==> config.mk <==
export PLATFORM = ihp-sg13g2
export DESIGN_NAME = comparador_serial
export DESIGN_NICKNAME = d
export VERILOG_FILES = /design/src/rtl/comparador_serial.sv
export SDC_FILE = /design/constraint.sdc
export NUM_CORES = 1
export LEC_CHECK = 0
export ABC_AREA = 1
export BUFFER_PORTS_ARGS = -buffer_cell sg13g2_buf_2
export CORE_MARGIN = 20
export CORE_UTILIZATION = 45
export DETAILED_ROUTE_END_ITERATION = 12
export PLACE_DENSITY_LB_ADDON = 0.08
export SYNTH_ARGS = -nofsm -noshare
export SYNTH_HDL_FRONTEND = slang
export SYNTH_SLANG_ARGS = --single-unit
==> constraint.sdc <==
create_clock -name clk -period 1 [get_ports clk]
set_clock_uncertainty 0.2 [all_clocks]
set_input_delay 0.1 -clock clk [delete_from_list [all_inputs] [get_ports clk]]
set_output_delay 0.1 -clock clk [all_outputs]
set_load 0.01 [all_outputs]
==> src/rtl/comparador_serial.sv <==
// comparador_serial: bit-serial unsigned magnitude comparator, MSB first.
//
// A start accepted while not busy loads both operands. The block then
// consumes one bit pair per clock, and on the last bit it publishes a
// two-bit result code and pulses done for one cycle.
// Result codes: 01 = A == B, 10 = A > B, 11 = A < B, 00 = no result since reset.
//
// Optional feature (macro COMPARADOR_EARLY_EXIT_EN): the operation completes
// on the first differing bit instead of always running WIDTH cycles.
//
// Ports:
//   clk    in   1      clock, all state updates on the rising edge
//   rst    in   1      synchronous active-high reset
//   start  in   1      load a_in/b_in and start a comparison (ignored while busy)
//   a_in   in   WIDTH  operand A, unsigned
//   b_in   in   WIDTH  operand B, unsigned
//   busy   out  1      comparison in progress
//   done   out  1      one-cycle pulse, res valid
//   res    out  2      result code, held until next completion or reset
module comparador_serial #(
  parameter int unsigned WIDTH = 8
) (
  input  logic             clk,
  input  logic             rst,
  input  logic             start,
  input  logic [WIDTH-1:0] a_in,
  input  logic [WIDTH-1:0] b_in,
  output logic             busy,
  output logic             done,
  output logic [1:0]       res
);

  localparam int unsigned CW = $clog2(WIDTH + 1);

  localparam logic [1:0] ST_IDLE = 2'b00;
  localparam logic [1:0] ST_RUN  = 2'b01;
  localparam logic [1:0] ST_FIN  = 2'b10;

  localparam logic [1:0] CMP_EQ = 2'b01;
  localparam logic [1:0] CMP_GT = 2'b10;
  localparam logic [1:0] CMP_LT = 2'b11;

  logic [1:0]       state_q, state_d;
  logic [1:0]       cmp_q, cmp_d;
  logic [WIDTH-1:0] a_q, a_d;
  logic [WIDTH-1:0] b_q, b_d;
  logic [CW-1:0]    cnt_q, cnt_d;
  logic             busy_q, busy_d;
  logic             done_q, done_d;
  logic [1:0]       res_q, res_d;

  logic             a_bit_c;
  logic             b_bit_c;
  logic [1:0]       cmp_next_c;
  logic             finish_c;

  // State registers
  always_ff @(posedge clk) begin
    if (rst) begin
      state_q <= ST_IDLE;
      cmp_q   <= CMP_EQ;
      a_q     <= '0;
      b_q     <= '0;
      cnt_q   <= '0;
      busy_q  <= 1'b0;
      done_q  <= 1'b0;
      res_q   <= 2'b00;
    end else begin
      state_q <= state_d;
      cmp_q   <= cmp_d;
      a_q     <= a_d;
      b_q     <= b_d;
      cnt_q   <= cnt_d;
      busy_q  <= busy_d;
      done_q  <= done_d;
      res_q   <= res_d;
    end
  end

  // Per-bit comparison step; GT/LT are absorbing once reached
  always_comb begin
    a_bit_c    = a_q[WIDTH-1];
    b_bit_c    = b_q[WIDTH-1];
    cmp_next_c = cmp_q;
    if (cmp_q == CMP_EQ) begin
      if (a_bit_c == b_bit_c) begin
        cmp_next_c = CMP_EQ;
      end else if (a_bit_c) begin
        cmp_next_c = CMP_GT;
      end else begin
        cmp_next_c = CMP_LT;
      end
    end
  end

  // Completion condition for the current RUN edge
  always_comb begin
    finish_c = (cnt_q == CW'(1));
`ifdef COMPARADOR_EARLY_EXIT_EN
    // Leaving the equal state decides the result, so stop right there
    if ((cmp_q == CMP_EQ) && (cmp_next_c != CMP_EQ)) begin
      finish_c = 1'b1;
    end
`endif
  end

  // Next-state and output logic
  always_comb begin
    state_d = state_q;
    cmp_d   = cmp_q;
    a_d     = a_q;
    b_d     = b_q;
    cnt_d   = cnt_q;
    busy_d  = busy_q;
    done_d  = 1'b0;
    res_d   = res_q;

    case (state_q)
      ST_IDLE, ST_FIN: begin
        // FIN accepts start directly, giving back-to-back operation
        if (start) begin
          state_d = ST_RUN;
          a_d     = a_in;
          b_d     = b_in;
          cmp_d   = CMP_EQ;
          cnt_d   = CW'(WIDTH);
          busy_d  = 1'b1;
        end else begin
          state_d = ST_IDLE;
          busy_d  = 1'b0;
        end
      end
      ST_RUN: begin
        cmp_d = cmp_next_c;
        a_d   = a_q << 1;
        b_d   = b_q << 1;
        cnt_d = cnt_q - CW'(1);
        if (finish_c) begin
          state_d = ST_FIN;
          busy_d  = 1'b0;
          done_d  = 1'b1;
          res_d   = cmp_next_c;
        end
      end
      default: begin
        state_d = ST_IDLE;
        busy_d  = 1'b0;
      end
    endcase
  end

  assign busy = busy_q;
  assign done = done_q;
  assign res  = res_q;

endmodule

==> run metrics, run 1 <==
most frequent CP cell=nand2_1; Buf/Inv on CP=2; Global Route Usage Sum=4.63%; top-area cell type share of the netlist area=~59%; Placed Area=2780 um2; Post-DP HPWL=3090 um; CP max FO=5; CP arrival=0.90 ns; Layout Cells excl Fill=220; Final Wtd Congestion=0.485; number of vias per cell=4.94; drt first pass iters=4; final hold vios=0; setup slack, reg-to-reg=-0.03 ns; Root Driver=buf_4; final hold slack=0.0163 ns; Core Area=4500 um2; Slowest-stage cell, CP=dfrbpq_2; first-pass GRT wire length=6510 um; DR vias=between 1000 and 1500; Yosys cell types=20; cell area after technology mapping=between 2000 and 2500 um2; leak pwr=102 nW; Critical Path Start Type=flip-flop; TritonCTS Buffers=5; area delta synth->final=45.6%; Mapped Cells=131; IO Port Bufs=22; warnings from Yosys=1; CTS sink cnt=27; Hold Path Origin=start; Initial Utilization=49.6%; Routed WL per cell=around 19 um; # diodes=0; worst path required time=0.88 ns; DR iter-0 viols=38; DRC=0; register area share after synthesis=59.2%; Top delay family on crit path=simple AND/OR/NAND/NOR gates; Final Core Density=72.2%; maximum VDD drop=14500 uV; Die Area=12200 um2; final WL=4130 um; largest net degree at the start of global routing=9; initial antenna violation count=0; nets=238; RSZ-0062 raised after global routing=yes; hold depth=5; I/O Pins=23; Hold Crit Endpoint=state_q[0]; power density cells=705 nW/um2; max-fanout violation count=0; CP Capture Type=flip-flop; placed cells=191; CTS H-tree depth=2; post-route design area=3250 um2; worst min-delay path category=input pin to flip-flop; setup slack after layout=-0.0252 ns; die height=110 um; dominant cells by area after synthesis=dfrbpq_1, nand2_1, a21oi_1, a22oi_1, nor2_1; Bufs on Longest Clock Path=2; TritonCTS clock tree=done; Post-Synthesis Mean Instance Area=17.0 um2; outcome=complete, but fails checks; Site Rows=17; Reg2Reg Capture Point=cnt_q[3]; CP Cell Sequence=inv_2 > nor2_2 > buf_1 > nand3b_1 > nand2_1 > nand2_1 > nor2_1; commonest non-fill, non-tap cell in the layout=tiehi; FMAX=975 MHz; Reg2Reg Launch Point=state_q[0]; clock transition at the registers of the reported paths=0.05 ns; max-slew violations=0; Worst-Skew Late Latency=0.19 ns; R2R depth=7; failing checks=negative setup slack; Worst Tran Pin Value=0.202 ns; Yosys top cell by area=dfrbpq_1; share of cells above drive strength 1=23.2%; final setup fails=6; period utilisation layout=103%; total gr overflow=0; n_taps=0; vias in the first global route=roughly 1200; flops & latches, synth=27; post-route ant nets=0; max incr delay on CP=0.21 ns; total chip power=0.00229 W; die width=approximately 110 um; min cycle time layout=slightly above 1 ns; WS Path Type=flip-flop to flip-flop; Rel. slew slack=91.9%; max_cap viols=0; most frequent cells in the layout=tiehi, dfrbpq_1, buf_2, nand2_1, dlygate4sd3_1
-- layer usage --
metal   routed length, um  up-vias  share of wire, %  track usage [%]
Metal1                  -      620                 -                -
Metal2               2330      460                56             11.6
Metal3               1780        6                43             7.44
Metal4                 18        0              0.44                0
Metal5                  0        -                 0                0
-- area by class of cell --
class	instances	area (um2)
Fill cell	203	1250
Sequential cell	27	1320
Clock buffer	7	87.1
Multi-Input combinational cell	89	813
Timing Repair Buffer	61	777
Tie cell	27	196
Clock inverter	1	5.44
Inverter	8	49.0
-- worst min-delay path: cells and delay by family --
| family | cells | cell delay (ns) |
|---|---|---|
| AO/OA/AOI/OAI | 1 | 0.06 |
| buffers and inverters | 3 | 0.16 |
| AND/OR/NAND/NOR | 1 | 0.06 |
-- synth_stat cells (all sizes together) --
library cell,count
and2,1
dfrbpq,27
a21o,1
a22oi,16
a21oi,21
nor2,15
tiehi,1
nand2,27
nand3,3
nand2b,1
xor2,1
nand3b,2
buf,6
nor2b,1
inv,8
-- registers in the layout (all words and copies together), names as in the netlist --
register	cells
res	2
cmp_q	2
cnt_q	4
state_q	2
a_q	8
done	1
b_q	8
-- metrics by stage --
step                TNS [ns]  worst slack, ns
global placement           0           0.0114
finish               -0.0454          -0.0252
floorplan            -0.0469          -0.0259
global route           -1.13          -0.0872
detailed placement   -0.0253          -0.0219
CTS                   -0.144          -0.0338
-- cell families (layout without fill, tap and decap cells) --
group	Yosys count	after routing	synth area share, %
AO/OA/AOI/OAI	38	38	16.9
XOR/XNOR	1	1	0.650
buffers and inverters	14	77	5.20
flip-flops	27	27	59.2
other	1	27	0.325
AND/OR/NAND/NOR	50	50	17.7
-- repair_timing --
item	in CTS	in global routing
resized for setup	0	12
endpoints found under the hold margin	17	0
endpoints found under the setup margin	15	27
hold buffers	20	0
gates cloned	0	0
pin swaps	1	3
setup buffers	1	0
-- power breakdown --
part	internal, W	switching [W]	total [W]
logic	0.000165	0.000138	0.000303
registers	0.00154	0.0000250	0.00156
clock network	0.000210	0.000220	0.000430
total	0.00191	0.000383	0.00229
-- worst max-delay path by stage --
| stage | cells after the start | end | slack (ns) | startpoint |
|---|---|---|---|---|
| floorplan | 7 | res[0] | -0.03 | state_q[0] |
| global placement | 4 | b_q[4] | 0.01 | state_q[0] |
| detailed placement | 7 | cnt_q[3] | -0.02 | state_q[0] |
| CTS | 7 | cnt_q[3] | -0.03 | state_q[0] |
| global route | 7 | cnt_q[3] | -0.09 | state_q[0] |
| finish | 7 | cnt_q[3] | -0.03 | state_q[0] |
Note: power is estimated with default switching activity, not from simulation.
==> inputs of run 2 (changes only) <==
--- a/config.mk
+++ b/config.mk
@@ -5,7 +5,6 @@
 export SDC_FILE = /design/constraint.sdc
 export NUM_CORES = 1
 export LEC_CHECK = 0
-export ABC_AREA = 1
 export BUFFER_PORTS_ARGS = -buffer_cell sg13g2_buf_2
 export CORE_MARGIN = 20
 export CORE_UTILIZATION = 45
==> run 2 against run 1 <==
  * Global-route usage grew 0.32 points
  * Non-clock buffer count grew 2
  * Hold slack improved by 0.059 ns
  * Utilization grew 0.74 points
  * Sequential power hardly changed
  * The flow still finishes with violations (negative setup slack)
  * Critical path depth fell by 2
  * Register-to-register slack worse by 0.03 ns
  * Maximum frequency fell by 2.5%
  * Sequential cell count unchanged
  * Synthesized cell count fell by 6.1%
  * Design area increased by 0.33%
  * Largest power group unchanged
  * Count of clock-buffer cells in the layout down 2
==> run metrics, run 2 <==
setup slack after layout=-0.0511 ns (-0.0259 ns); Initial Utilization=49.1% (-0.51 points); area delta synth->final=48.6%; max_cap viols=0 (unchanged); Worst Tran Pin Value=0.160 ns (-0.0428 ns); worst min-delay path category=input pin to flip-flop; most frequent cells in the layout=tiehi, buf_2, dfrbpq_1, dlygate4sd3_1, a22oi_1; IO Port Bufs=22 (unchanged); DR iter-0 viols=30 (-21%); # diodes=0 (unchanged); Critical Path Start Type=flip-flop; DRC=0 (unchanged); max-fanout violation count=0 (unchanged); min cycle time layout=1.05 ns (+0.0259 ns); failing checks=negative setup slack; WS Path Type=flip-flop to flip-flop; most common cell in the synthesized netlist=dfrbpq_1; total gr overflow=0 (unchanged); Final Wtd Congestion=0.490 (+0.89%); CTS sink cnt=27 (unchanged); warnings from Yosys=1 (unchanged); share of cells above drive strength 1=31.9% (+8.7 points); DR vias=1077 (-0.83%); Yosys cell types=23 (+15%); register area share after synthesis=60.3% (+1.0 points); Slowest-stage cell, CP=dfrbpq_2; Routed WL per cell=20.6 um (+9.5%); nets=230 (-3.4%); CTS H-tree depth=2 (unchanged); first-pass GRT wire length=6700 um (+3.0%); n_taps=0 (unchanged); RSZ-0062 raised after global routing=yes; initial antenna violation count=0 (unchanged); CP Cell Sequence=nor2b_2 > nand4_1 > buf_4 > nor3_1 > nor3_1; Bufs on Longest Clock Path=2 (unchanged); Global Route Usage Sum=4.95% (+0.32 points); Largest regs=a_q x8, b_q x8, cnt_q x4; Rel. slew slack=93.6% (+1.7 points); Root Driver=buf_4; Die Area=12100 um2 (-1.1%); Top delay family on crit path=simple AND/OR/NAND/NOR gates; die width=110 um (-0.55%); most frequent CP cell=nor3_1; TritonCTS Buffers=5 (unchanged); dominant cells by area after synthesis=dfrbpq_1, a21oi_1, a22oi_1, nand2_1, nor2_1; Post-DP HPWL=3090 um (+0.27%); post-route ant nets=0 (unchanged); Post-synth top cells=dfrbpq_1, a21oi_1, a22oi_1, nand2_1, nor2_1; I/O Pins=23 (unchanged); final setup TNS=-0.252 ns (-0.206 ns); Routed Metal2 length=2600 um (+12%); Buf/Inv on CP=1 (-1); top-area cell type share of the netlist area=60.3% (+1.0 points); Yosys top cell by area=dfrbpq_1; largest net degree at the start of global routing=9 (unchanged); power density cells=707 nW/um2 (+0.21%); Reg2Reg Launch Point=state_q[0]; FMAX=951 MHz (-2.5%); crit path from=state_q[0]; Top FF cell, synth=dfrbpq_1; final hold vios=0 (unchanged); TritonCTS clock tree=done; CP arrival=0.93 ns (+0.03 ns); final hold slack=0.0749 ns (+0.0586 ns); Site Rows=17 (unchanged); worst path required time=0.88 ns (about the same); final setup fails=10 (+4); die height=110 um (-0.55%); vias in the first global route=1130 (-4.3%); routed wl Metal4=63 um (+250%); Worst-Skew Late Latency=0.20 ns (about the same); CP Capture Type=flip-flop; number of vias per cell=5.13 (+3.9%); cell area after technology mapping=2200 um2 (-1.7%); Post-Synthesis Mean Instance Area=17.8 um2 (+4.7%); Metal3 WL=1660 um (-7.2%); outcome=complete, but fails checks; Mapped Cells=123 (-6.1%); Hold Path Origin=start; max-slew violations=0 (unchanged); CP max FO=5 (unchanged); Core Area=4470 um2 (-0.68%); max incr delay on CP=0.20 ns (about the same); period utilisation layout=105% (+2.6 points); drt first pass iters=4 (unchanged); clock transition at the registers of the reported paths=0.05 ns (about the same); leak pwr=102 nW (-0.44%); maximum VDD drop=6450 uV (-55%); final WL=4320 um (+4.5%); flops & latches, synth=27 (unchanged)
==> run 2: cell count changes after synthesis, sizes merged, moves of 2 or more <==
cell | previous run | this run
nand2 | 27 | 16
inv | 8 | 2
nor2 | 15 | 9
nor2b | 1 | 6
nor3 | 0 | 4
nand2b | 1 | 4
buf | 6 | 8
nand3 | 3 | 1
o21ai | 0 | 2
==> run 2: logic make-up (layout without fill, tap and decap cells) <==
kind of cell | Yosys count | in the layout | synth area share, %
AND/OR/NAND/NOR | 45 | 45 | 17.4
AO/OA/AOI/OAI | 40 | 40 | 18.1
flip-flops | 27 | 27 | 60.3
buffers and inverters | 10 | 71 | 3.97
other | 1 | 27 | 0.331
==> run 2: worst paths after layout <==
check | slack [ns] | depth (start not counted) | to
worst max-delay path | -0.05 | 5 | res[1]
worst min-delay path | 0.07 | 5 | state_q[0]
worst max register to register | -0.05 | 5 | res[1]
worst min register to register | 0.11 | 2 | res[0]
==> run 2: worst register-to-register path, stage by stage (launching register included) <==
cell and delay (ns):
dfrbpq_2 0.20, nor2b_2 0.14, nand4_1 0.11, buf_4 0.11, nor3_1 0.10, nor3_1 0.07
==> run 2: area by class of cell <==
class / instances / area, um2
clock buffer: 5 / 72.6
clock inverter: 1 / 5.44
fill: 190 / 1210
inverter: 2 / 10.9
multi-input combinational: 85 / 887
sequential: 27 / 1320
tie: 27 / 196
timing repair buffer: 63 / 766
==> run 2: routing by layer <==
layer   vias to the layer above  share of wire, %  GRT usage (%)
Metal5                        -                 0              0
Metal4                        0               1.5              0
Metal3                       14                38           6.77
Metal2                      462                60           14.0
Metal1                      601                 -              -
==> run 2: through the flow <==
step | worst slack [ns] | util, % | cell area [um2] | power, W | std cells
2_1_floorplan | -0.110 | - | 2430 | 0.00172 | 149
3_3_place_gp | -0.00336 | 61.8 | 2760 | 0.00181 | 184
3_5_place_dp | -0.102 | 61.8 | 2760 | 0.00182 | 184
4_1_cts | -0.0504 | 70.3 | 3150 | 0.00227 | 208
5_1_grt | -0.0961 | 72.9 | 3260 | 0.00238 | 210
6_report | -0.0511 | 72.9 | 3260 | 0.00231 | 210
==> run 2: report_power, final <==
part | internal [W] | switching [W]
clock network | 0.000188 | 0.000225
registers | 0.00154 | 0.0000326
logic | 0.000176 | 0.000148
==> run 2: timing repair <==
action | 4_1_cts | 5_1_grt
setup buffers | 1 | 2
hold buffers | 17 | 0
gates resized for setup | 3 | 20
pin swaps | 1 | 3
endpoints found under the hold margin | 21 | 0
setup endpoints to repair | 19 | 23
==> inputs of run 3 (changes only) <==
==> constraint.sdc (replaced) <==
create_clock -name clk -period 1 [get_ports clk]
set_clock_uncertainty 0.2 [all_clocks]
set_input_delay 0.05 -clock clk [delete_from_list [all_inputs] [get_ports clk]]
set_output_delay 0.05 -clock clk [all_outputs]
set_load 0.01 [all_outputs]
==> run 3 against run 2 <==
  * The flow finishes with violations (negative hold slack, negative setup slack)
  * Count of clock-buffer cells in the layout rose by 2
  * Maximum frequency fell by 2.5%
  * Die area did not move
  * First-iteration DRC count rose by 87%
  * Design area rose by 2.0%
  * Hold slack got worse by 0.085 ns
  * Critical path type unchanged
  * Critical endpoint is now b_q[3]
  * Largest cell class unchanged
  * Largest power group unchanged
==> run metrics, run 3 (synthesis results as in run 2) <==
outcome=complete, but fails checks; failing checks=negative hold slack, negative setup slack; Place WS=-0.0476 ns (+0.0539 ns); Root Driver=buf_4; Site Rows=17 (unchanged); Comb power frac=13.8% (-0.3 points); storage element area=1320 um2 (unchanged); Internal=0.00192 W (+1.1%); vias in the first global route=1147 (+1.5%); IO Port Bufs=22 (unchanged); WS Path Type=flip-flop to flip-flop; total gr overflow=0 (unchanged); initial antenna violation count=0 (unchanged); Post-DP HPWL=3150 um (+1.9%); max incr delay on CP=0.20 ns (about the same); CTS H-tree depth=2 (unchanged); nets=236 (+2.6%); Critical Path Start Type=flip-flop; TritonCTS clock tree=done; post-route design area=3330 um2 (+2.0%); die width=110 um (unchanged); fill count=199 (+4.7%); first-pass GRT wire length=6780 um (+1.2%); final setup fails=24 (+14); Worst-Skew Late Latency=0.20 ns (about the same); final hold slack=-0.0102 ns (-0.0851 ns); drt first pass iters=5 (+1); max-slew violations=0 (unchanged); power density cells=697 nW/um2 (-1.3%); Initial Utilization=49.1% (unchanged); final setup TNS=-1.03 ns (-0.774 ns); Rel. slew slack=93.9% (+0.31 points); maximum VDD drop=5330 uV (-17%); max_cap viols=0 (unchanged); max-fanout violation count=0 (unchanged); die height=110 um (unchanged); Core Area=4470 um2 (unchanged); most frequent cells in the layout=buf_2, tiehi, dfrbpq_1, dlygate4sd3_1, a21oi_1; CP arrival=0.94 ns (about the same); most frequent CP cell=buf_2; RSZ-0062 raised after global routing=yes; DR vias=1141 (+5.9%); worst min-delay path category=input pin to flip-flop; CP Capture Type=flip-flop; worst path required time=0.87 ns (about the same); area delta synth->final=51.6%; total chip power=0.00232 W (+0.64%); Global Route Usage Sum=5.06% (+0.11 points); commonest non-fill, non-tap cell in the layout=buf_2; Sequential Power Share=67.5% (-0.5 points); Placed Area=2750 um2 (-0.33%); DR iter-0 viols=56 (+87%); Final Wtd Congestion=0.485 (-0.90%); Largest regs=a_q x8, b_q x8, cnt_q x4; number of vias per cell=5.23 (+2.1%); Multi-input gate area=858 um2 (-3.3%); FMAX=928 MHz (-2.5%); clock power share=18.7% (+0.8 points); Bufs on Longest Clock Path=2 (unchanged); Net Sw Frac=17.2% (-0.40 points); largest net degree at the start of global routing=9 (unchanged); n_taps=0 (unchanged); # diodes=0 (unchanged); net switching power=0.000398 W (-1.7%); leak pwr=95.8 nW (-5.8%); CP Cell Sequence=nor2b_2 > buf_2 > nor2_2 > buf_2 > nand2_2 > a21oi_1; Final Core Density=74.4% (+1.5 points); post-route ant nets=0 (unchanged); CP max FO=5 (unchanged); TritonCTS Buffers=5 (unchanged); I/O Pins=23 (unchanged); clock transition at the registers of the reported paths=0.05 ns (about the same); min cycle time layout=1.08 ns (+0.0269 ns); Routed WL per cell=20.0 um (-2.9%); Slowest-stage cell, CP=dfrbpq_2; final WL=4350 um (+0.81%); CTS sink cnt=27 (unchanged); Worst Tran Pin Value=0.152 ns (-0.00767 ns); setup slack after layout=-0.0779 ns (-0.0269 ns); period utilisation layout=108% (+2.7 points); Die Area=12100 um2 (unchanged); final hold vios=2 (+2); DRC=0 (unchanged); share of cells above drive strength 1=28.9% (-3.0 points)
run 3: through the flow:
stage	hold WS (ns)	std cells
floorplan	-0.0216	149
global placement	0.0383	183
detailed placement	0.0400	183
CTS	-0.173	207
global route	0.000422	218
finish	-0.0102	218
run 3: power groups by stage:
stage	clock [W]	combinational [W]	sequential, W
3_3_place_gp	0	0.000230	0.00158
5_1_grt	0.000485	0.000348	0.00157
4_1_cts	0.000449	0.000274	0.00157
3_5_place_dp	0	0.000236	0.00158
6_report	0.000434	0.000320	0.00157
2_1_floorplan	0	0.000146	0.00158
run 3: path summary, 6_finish.rpt:
check | startpoint | endpoint | slack, ns | cells past startpoint
worst max register to register | state_q[0] | b_q[3] | -0.08 | 6
worst min register to register | a_q[6] | a_q[6] | 0.10 | 2
worst max-delay path | state_q[0] | b_q[3] | -0.08 | 6
worst min-delay path | rst | cnt_q[0] | -0.01 | 4
run 3: critical path: cells and delay by family (launching register included):
kind | cells | cell delay, ns
compound gates | 1 | 0.08
buf+inv | 2 | 0.22
flops | 1 | 0.20
simple gates | 3 | 0.24
run 3: timing repair:
action	CTS	global route
endpoints found under the setup margin	17	25
hold endpoints to repair	23	9
setup buffers	2	3
hold buffers	14	8
pin swaps	0	3
resized for setup	4	12
run 3: final cells by class:
type	count	share of cell area (%)
Clock inverter	1	0.164
Clock buffer	7	2.62
Sequential cell	27	39.8
Multi-Input combinational cell	85	25.8
Tie cell	27	5.89
Timing Repair Buffer	69	25.4
Inverter	2	0.327
run 3: metal layers:
layer	track usage (%)	vias up	wire length (um)
Metal2	14.1	503	2590
Metal1	-	620	-
Metal5	0	-	15
Metal4	0	2	57
Metal3	7.09	16	1690
